**config.mk**
```make
export PLATFORM = asap7
export DESIGN_NAME = regfile_msg_server_flat
export DESIGN_NICKNAME = d
export VERILOG_FILES = /design/src/rtl/regfile_msg_server_if.sv /design/src/rtl/regfile_msg_server.sv /design/src/flat_wrapper.sv
export SDC_FILE = /design/constraint.sdc
export NUM_CORES = 1
export LEC_CHECK = 0
export BUFFER_PORTS_ARGS = -buffer_cell BUFx4_ASAP7_75t_R
export CAP_MARGIN = 25
export CORE_UTILIZATION = 67
export CORNER = WC
export DETAILED_ROUTE_END_ITERATION = 8
export GPL_ROUTABILITY_DRIVEN = 0
export HOLD_SLACK_MARGIN = 6.0
export PLACE_DENSITY = 0.89
export SYNTH_ARGS = -nofsm -noshare
export SYNTH_HDL_FRONTEND = slang
export SYNTH_SLANG_ARGS = --single-unit
```
**constraint.sdc**
```tcl
# times in ps, capacitances in fF
create_clock -name clk -period 1007 [get_ports clk]
set_input_delay 201.4 -clock clk [delete_from_list [all_inputs] [get_ports clk]]
set_output_delay 201.4 -clock clk [all_outputs]
set_load 1 [all_outputs]
```
**src/rtl/regfile_msg_server_if.sv**
```systemverilog
// Command/response bus for regfile_msg_server.
// m_in_*  : command channel (op, addr, data) with sync (master valid) / notify (server ready).
// m_out_* : read-response channel (data) with notify (server valid) / sync (consumer ready).
// A transfer happens on a rising edge where sync and notify of the same channel are both 1.
interface regfile_msg_server_if #(
  parameter int unsigned NUM_REGS = 2,
  parameter int unsigned DATA_W   = 32
);
  localparam int unsigned ADDR_W = $clog2(NUM_REGS);

  logic [1:0]        m_in_op;
  logic [ADDR_W-1:0] m_in_addr;
  logic [DATA_W-1:0] m_in_data;
  logic              m_in_sync;
  logic              m_in_notify;
  logic [DATA_W-1:0] m_out_data;
  logic              m_out_sync;
  logic              m_out_notify;

  modport master (
    output m_in_op, m_in_addr, m_in_data, m_in_sync, m_out_sync,
    input  m_in_notify, m_out_data, m_out_notify
  );

  modport slave (
    input  m_in_op, m_in_addr, m_in_data, m_in_sync, m_out_sync,
    output m_in_notify, m_out_data, m_out_notify
  );
endinterface

```
**src/rtl/regfile_msg_server.sv**
```systemverilog
// Parametrised register-file server with blocking sync/notify message ports.
// Ports:
//   clk  - clock, all state updates on the rising edge
//   rst  - asynchronous active-low reset
//   bus  - slave side of regfile_msg_server_if (command channel in, read response out)
// Commands: 00 WRITE, 01 READ, 10 ADD (wraps modulo 2^DATA_W), 11 CLEAR.
// A READ parks the server in SEND until the response is taken; other commands never stall.
module regfile_msg_server #(
  parameter int unsigned NUM_REGS  = 2,
  parameter int unsigned DATA_W    = 32,
  parameter bit          ZERO_REG0 = 1'b0
) (
  input logic                 clk,
  input logic                 rst,
  regfile_msg_server_if.slave bus
);
  localparam int unsigned ADDR_W = $clog2(NUM_REGS);

  localparam logic [1:0] OpWrite = 2'b00;
  localparam logic [1:0] OpRead  = 2'b01;
  localparam logic [1:0] OpAdd   = 2'b10;
  localparam logic [1:0] OpClear = 2'b11;

  typedef enum logic [0:0] {StIdle, StSend} state_e;

  state_e            state_q, state_d;
  logic [DATA_W-1:0] regs_q [NUM_REGS];
  logic [DATA_W-1:0] regs_d [NUM_REGS];
  logic [DATA_W-1:0] resp_q, resp_d;
  logic [DATA_W-1:0] rd_val;

  // Read mux by address match: out-of-range addresses match nothing and read 0.
  always_comb begin
    rd_val = '0;
    for (int unsigned i = 0; i < NUM_REGS; i++) begin
      if (bus.m_in_addr == ADDR_W'(i) && !(ZERO_REG0 && i == 0)) begin
        rd_val = regs_q[i];
      end
    end
  end

  always_comb begin
    state_d = state_q;
    regs_d  = regs_q;
    resp_d  = resp_q;
    unique case (state_q)
      StIdle: begin
        if (bus.m_in_sync) begin
          unique case (bus.m_in_op)
            OpWrite, OpAdd: begin
              for (int unsigned i = 0; i < NUM_REGS; i++) begin
                if (bus.m_in_addr == ADDR_W'(i) && !(ZERO_REG0 && i == 0)) begin
                  regs_d[i] = (bus.m_in_op == OpAdd) ? regs_q[i] + bus.m_in_data
                                                     : bus.m_in_data;
                end
              end
            end
            OpClear: begin
              for (int unsigned i = 0; i < NUM_REGS; i++) begin
                regs_d[i] = '0;
              end
            end
            OpRead: begin
              resp_d  = rd_val;
              state_d = StSend;
            end
            default: ;
          endcase
        end
      end
      StSend: begin
        if (bus.m_out_sync) begin
          state_d = StIdle;
        end
      end
      default: state_d = StIdle;
    endcase
  end

  always_ff @(posedge clk or negedge rst) begin
    if (!rst) begin
      state_q <= StIdle;
      resp_q  <= '0;
      for (int unsigned i = 0; i < NUM_REGS; i++) begin
        regs_q[i] <= '0;
      end
    end else begin
      state_q <= state_d;
      resp_q  <= resp_d;
      for (int unsigned i = 0; i < NUM_REGS; i++) begin
        regs_q[i] <= regs_d[i];
      end
    end
  end

  assign bus.m_in_notify  = (state_q == StIdle);
  assign bus.m_out_notify = (state_q == StSend);
  assign bus.m_out_data   = resp_q;
endmodule

```
**src/flat_wrapper.sv**
```systemverilog
// flat-port wrapper written by rule: the top's interface ports become plain ports
module regfile_msg_server_flat 
#(
  parameter int unsigned NUM_REGS  = 2,
  parameter int unsigned DATA_W    = 32,
  parameter bit          ZERO_REG0 = 1'b0
)
  (clk, rst, bus_m_in_op, bus_m_in_addr, bus_m_in_data, bus_m_in_sync, bus_m_out_sync, bus_m_in_notify, bus_m_out_data, bus_m_out_notify);
  regfile_msg_server_if #(.NUM_REGS(NUM_REGS), .DATA_W(DATA_W)) bus_i ();
  input logic clk;
  input logic rst;
  input wire logic [$bits(bus_i.m_in_op)-1:0] bus_m_in_op;
  input wire logic [$bits(bus_i.m_in_addr)-1:0] bus_m_in_addr;
  input wire logic [$bits(bus_i.m_in_data)-1:0] bus_m_in_data;
  input wire logic [$bits(bus_i.m_in_sync)-1:0] bus_m_in_sync;
  input wire logic [$bits(bus_i.m_out_sync)-1:0] bus_m_out_sync;
  output wire logic [$bits(bus_i.m_in_notify)-1:0] bus_m_in_notify;
  output wire logic [$bits(bus_i.m_out_data)-1:0] bus_m_out_data;
  output wire logic [$bits(bus_i.m_out_notify)-1:0] bus_m_out_notify;
  assign bus_i.m_in_op = bus_m_in_op;
  assign bus_i.m_in_addr = bus_m_in_addr;
  assign bus_i.m_in_data = bus_m_in_data;
  assign bus_i.m_in_sync = bus_m_in_sync;
  assign bus_i.m_out_sync = bus_m_out_sync;
  assign bus_m_in_notify = bus_i.m_in_notify;
  assign bus_m_out_data = bus_i.m_out_data;
  assign bus_m_out_notify = bus_i.m_out_notify;
  regfile_msg_server #(.NUM_REGS(NUM_REGS), .DATA_W(DATA_W), .ZERO_REG0(ZERO_REG0)) u_core (.clk(clk), .rst(rst), .bus(bus_i));
endmodule
```
# Word level (Yosys, flattened, before mapping)

Cells that the tools add are included.

Bits of input ports: 39
Word-level logic and storage cells: 28
Bits in registers: 97
Output and inout port bits: 34

Reduce and logical (&&, ||, !) cells: 6
Eq/ne operators: 5
Mux-type cells: 10
Bitwise operators: 1
Add/subtract/negate cells: 2

Operators by type and width:

| kind                                           | count |
|---|---|
| two-way mux 32 bit                             | 5 |
| case mux 64 bit (2 select lines)               | 1 |
| adder 32 bit                                   | 2 |
| AND reduction 4 bit                            | 2 |
| == test 2 bit (second input constant)          | 2 |
| != test 2 bit (second input constant)          | 2 |
| two-way mux 1 bit                              | 3 |
| AND reduction 3 bit                            | 1 |
| == test 2 x 1 -> 1 bit (second input constant) | 1 |
| zero test 2 bit                                | 1 |
| case mux 1 bit (2 select lines)                | 1 |
| nonzero test 2 bit                             | 1 |
| OR reduction 2 bit                             | 1 |
| NOT 1 bit                                      | 1 |

# Longest topological paths before layout

Depth in word-level cells: 4
Depth in mapped cells: 12
Depth with buffers taken out: 12

# Worst setup path after synthesis

Ideal clock, no wire load.

Path type: in2reg
From: input bus_m_in_data[1]
To: register u_core.regs_q[52] in the netlist's numbering
Library setup time: 13.8 ps
Buffers on the path: 0
Path slack: 284.8 ps
Stages: 11
Data required time: 993.2 ps
Data arrival time: 708.4 ps
Path through: INVx2 -> FAx1 -> MAJx2 -> OA211x2 -> OA21x2 -> AO211x2 -> AO221x2 -> AND2x2 -> OA211x2 -> AO21x1 -> AO222x2

Word-level cells in the longest chain between the ends: 4

Ends and longest elaborated chain:

| element                          | line                     | text |
|---|---|---|
| start: declaration               | flat_wrapper.sv:14       | `input wire logic [$bits(bus_i.m_in_data)-1:0] bus_m_in_data;` |
| adder 32 bit                     | regfile_msg_server.sv:53 | `regs_d[i] = (bus.m_in_op == OpAdd) ? regs_q[i] + bus.m_in_data` |
| two-way mux 32 bit               | regfile_msg_server.sv:53 |  |
| two-way mux 32 bit               | regfile_msg_server.sv:52 | `if (bus.m_in_addr == ADDR_W'(i) && !(ZERO_REG0 && i == 0)) begin` |
| case mux 64 bit (2 select lines) | regfile_msg_server.sv:49 | `unique case (bus.m_in_op)` |
| end signal: indexed assignment   | regfile_msg_server.sv:91 | `regs_q[i] <= regs_d[i];` |
| end: declaration                 | regfile_msg_server.sv:27 | `logic [DATA_W-1:0] regs_q [NUM_REGS];` |

No other way between the ends. The select of a mux whose other input is x is not followed.
A chain may end at the register's enable or synchronous reset.

# Final worst setup path

From: register u_core.regs_q[32] in the netlist's numbering
To: register u_core.regs_q[54] in the netlist's numbering

Word-level cells in the longest chain between the ends: 4

Ends and longest elaborated chain:

| element                          | line |
|---|---|
| adder 32 bit                     | regfile_msg_server.sv:53 |
| two-way mux 32 bit               | regfile_msg_server.sv:53 |
| two-way mux 32 bit               | regfile_msg_server.sv:52 |
| case mux 64 bit (2 select lines) | regfile_msg_server.sv:49 |

No other way between the ends. The select of a mux whose other input is x is not followed.

==> flow_metrics.py <==
metrics = {
    "layout": {
        "final_nets": 1435,
        "multi_input_area_um2": 105,
        "num_antenna_cells": 0,
        "fin_area_um2": 166,
        "drive_gt1_share_pct": 38.2,
        "nFillCells": 1206,
        "syn_to_final_growth_pct": 7.98,
        "post-route-util_pct": 74.1,
        "layout.area.seq_um2": 36.8,
    },
    "timing": {
        "relSlewSlack_pct": 16.8,
        "rsz0062_at_grt": "no",
        "final-hold-violation-count": 0,
        "clock.fmax_mhz": 1430,
        "final_max_slew_viol_count": 0,
        "fin_ws_ps": 307,
        "fin_crit_sh_pct": 69.5,
        "period_needed_ps": 700,
        "tns_ps": 0,
        "setup_violations": 0,
        "worst_clock_skew_ps": 7.87,
        "worst_slew_pin_slew_ps": 266,
    },
    "hold_path": {
        "hp-class": "reg -> reg",
        "min_to": "u_core.regs_q[40]$_DFFE_PN0P_",
        "hold_path_depth": 1,
        "min_from": "u_core.regs_q[40]$_DFFE_PN0P_",
    },
    "synthesis": {
        "synth_warnings": 1,
        "async_flop_share_pct": 100,
        "synth_cells": 1273,
        "netlist-cell-type-count": 44,
        "syn_area_per_cell_um2": 0.121,
        "syn_area_um2": 153,
        "yosys_register_bits": 97,
        "synthFlopType": "DFFASRHQNx1",
        "synth.yosys.seq_area_share_pct": 24.0,
    },
    "worst_setup_path": {
        "reg2reg_slack_ps": 307,
        "reg2regPathDepth": 12,
        "regToRegEndpoint": "u_core.regs_q[54]$_DFFE_PN0P_",
        "crit_top_cell": "XNOR2x2",
        "critPathMaxStageDelay_ps": 119,
        "worstSetupEndpointType": "flop",
        "cpMaxStageDelayCell": "DFFASRHQNx1",
        "crit_required_ps": 1079,
        "crit_arrival_ps": 773,
        "critPathMaxFanout": 5,
        "crit_path_start_kind": "flop",
        "crit_chain": "INVx1, NAND2x1, FAx1, MAJx2, OA21x2, AO22x1, AO211x2, AO21x1, XNOR2x2, AND2x2, XNOR2x2, AO22x2",
        "critPathKind": "reg -> reg",
        "r2r-start": "u_core.regs_q[32]$_DFFE_PN0P_",
    },
    "clocking": {
        "cts.sinks": 97,
        "cts_buffers": 9,
        "cts_tree": "built",
        "htree_levels": 3,
        "cts_resized": 0,
        "cts_setup_buffers": 0,
        "holdBufCountCts": 0,
        "cts_buffer_depth": 2,
        "cts.clk_slew.worst_paths_ps": 47,
        "root_buffer": "BUFx4",
        "clk_latency_ps": 100,
    },
    "detailed_routing": {
        "route.m4.wl_um": 572,
        "antenna_left": 0,
        "dr_wl_m3_um": 1740,
        "drt-pass1-iter-count": 4,
        "routed_wirelength_um": 3590,
        "vias": 12447,
        "via_per_inst": 8.25,
        "first_iter_violations": 467,
        "wl_m2_um": 1180,
        "drc": 0,
        "wl_per_cell_um": 2.38,
    },
    "pwr": {
        "irDropWorstVdd_uv": 1190,
        "pwr_density_cell_mw_per_mm2": 3050,
        "p_leak_uw": 1.68,
    },
    "outcome": {
        "run_status": "finished, final reports clean",
    },
    "floorplan": {
        "io_pins": 73,
        "fp.dieArea_um2": 294,
        "dieHeight_um": 17.1,
        "die_x_um": 17.1,
        "initial_utilization_pct": 68.6,
        "rows": 55,
        "fp.coreArea_um2": 224,
    },
    "placed_design": {
        "hpwl_um": 2700,
        "dpl_worst_slack_ps": 214,
        "post_dp_cell_area_um2": 164,
        "numPortBuffers": 72,
    },
    "grt": {
        "overflow": 0,
        "grt_max_degree": 66,
        "grt_pass1_vias": 11006,
        "grt_pass1_wl_um": 5580,
        "grt_usage_pct": 14.4,
    },
    "flow_run": {
        "max_cap_viol_count": 0,
    },
}
how the worst max path moves through the flow:
| stage | from | end | slack (ps) | cells past startpoint |
|---|---|---|---|---|
| floorplan | bus_m_in_data[1] | u_core.regs_q[52]$_DFFE_PN0P_ | 285 | 11 |
| global placement | bus_m_in_data[1] | u_core.regs_q[52]$_DFFE_PN0P_ | 219 | 12 |
| detailed placement | bus_m_in_data[1] | u_core.regs_q[52]$_DFFE_PN0P_ | 214 | 12 |
| CTS | u_core.regs_q[32]$_DFFE_PN0P_ | u_core.regs_q[54]$_DFFE_PN0P_ | 312 | 12 |
| global route | u_core.regs_q[32]$_DFFE_PN0P_ | u_core.regs_q[54]$_DFFE_PN0P_ | 292 | 12 |
| finish | u_core.regs_q[32]$_DFFE_PN0P_ | u_core.regs_q[54]$_DFFE_PN0P_ | 307 | 12 |
flip-flops by register name (all words and copies together), names as in the netlist:
name,cells
u_core.bus.m_out_data,32
u_core.bus.m_out_notify,1
u_core.regs_q,64
Yosys cell counts, types with 2 or more instances:
| cell | number | area (um^2) |
|---|---|---|
| AND5x1 | 6 | 0.700 |
| NAND3x1 | 3 | 0.481 |
| MAJx2 | 37 | 4.86 |
| NOR2x1 | 22 | 1.92 |
| AOI211x1 | 12 | 2.10 |
| NAND2x1 | 105 | 9.19 |
| BUFx6f | 3 | 0.437 |
| OAI21x1 | 9 | 1.05 |
| BUFx3 | 8 | 0.700 |
| AO21x1 | 101 | 8.84 |
| INVx1 | 144 | 6.30 |
| AO22x1 | 48 | 6.30 |
| OA222x2 | 3 | 0.525 |
| INVx2 | 5 | 0.292 |
| AND2x2 | 163 | 14.3 |
| AO211x2 | 2 | 0.467 |
| OR4x1 | 10 | 1.02 |
| XNOR2x1 | 8 | 1.40 |
| OR3x1 | 50 | 4.37 |
| AOI221x1 | 2 | 0.408 |
| AO32x1 | 21 | 2.45 |
| FAx1 | 2 | 0.408 |
| AO22x2 | 2 | 0.292 |
| OA211x2 | 39 | 4.55 |
| AOI21x1 | 17 | 1.98 |
| AND4x1 | 16 | 1.63 |
| XNOR2x2 | 101 | 16.2 |
| AO222x2 | 2 | 0.350 |
| AO221x1 | 24 | 3.50 |
| OA21x2 | 64 | 6.53 |
| NOR3x1 | 3 | 0.481 |
| AND3x1 | 61 | 5.34 |
| OAI22x1 | 6 | 0.875 |
| BUFx2 | 55 | 4.01 |
| OR2x2 | 14 | 1.22 |
| DFFASRHQNx1 | 97 | 36.8 |
worst max-delay path: cells and delay by family, from the launching register on:
kind,cells,cell delay [ps]
compound gates,5,231
fa+ha+maj,2,133
flops,1,119
xor+xnor,2,100
simple gates,2,53
buf+inv,1,34
power by group:
group          internal (uW)  switching, uW
Combinational            167            143
Sequential               111           29.6
Clock                   20.7           32.9
Total                    299            205
layer usage:
metal | up-vias | track usage (%) | part of all wire (%)
M3 | 1173 | 29.2 | 49
M2 | 6635 | 35.0 | 33
M7 | - | 0 | 0
M4 | 97 | 3.00 | 16
M5 | 0 | 3.12 | 2.6
M6 | 0 | 0 | 0
M1 | 4542 | - | -
cells by family (layout without fill, tap and decap cells):
logic type	Yosys count	in the layout	synth area share [%]
flops	97	97	24.0
fa+ha+maj	39	39	3.43
other cells	1	97	0.0285
compound gates	357	357	26.9
buf+inv	216	246	7.71
xor+xnor	109	109	11.5
simple gates	454	454	26.5
cell type report:
class | count | area share [%]
Tie cell | 97 | 2.56
Clock buffer | 11 | 0.783
Inverter | 150 | 4.04
Timing Repair Buffer | 80 | 4.85
Multi-Input combinational cell | 959 | 63.3
Sequential cell | 97 | 22.2
Tap cell | 110 | 1.94
Clock inverter | 5 | 0.387
cells in the final DEF, fill, tap and decap left out, types with 48 or more instances in the layout:
cell / instances
AND2x2: 163
INVx1: 143
NAND2x1: 105
AO21x1: 101
XNOR2x2: 101
DFFASRHQNx1: 97
TIEHIx1: 97
BUFx4: 81
OA21x2: 64
AND3x1: 61
OR3x1: 50
AO22x1: 48
stage by stage:
stage                     hold WS, ps  total power (uW)  std cells
after floorplan                  94.1               397       1369
after global placement            103               445       1493
after detailed placement          103               448       1493
after CTS                         104               501       1509
after global routing              107               521       1509
final                             104               506       1509
No activity file was read; power rests on OpenSTA's default activity.
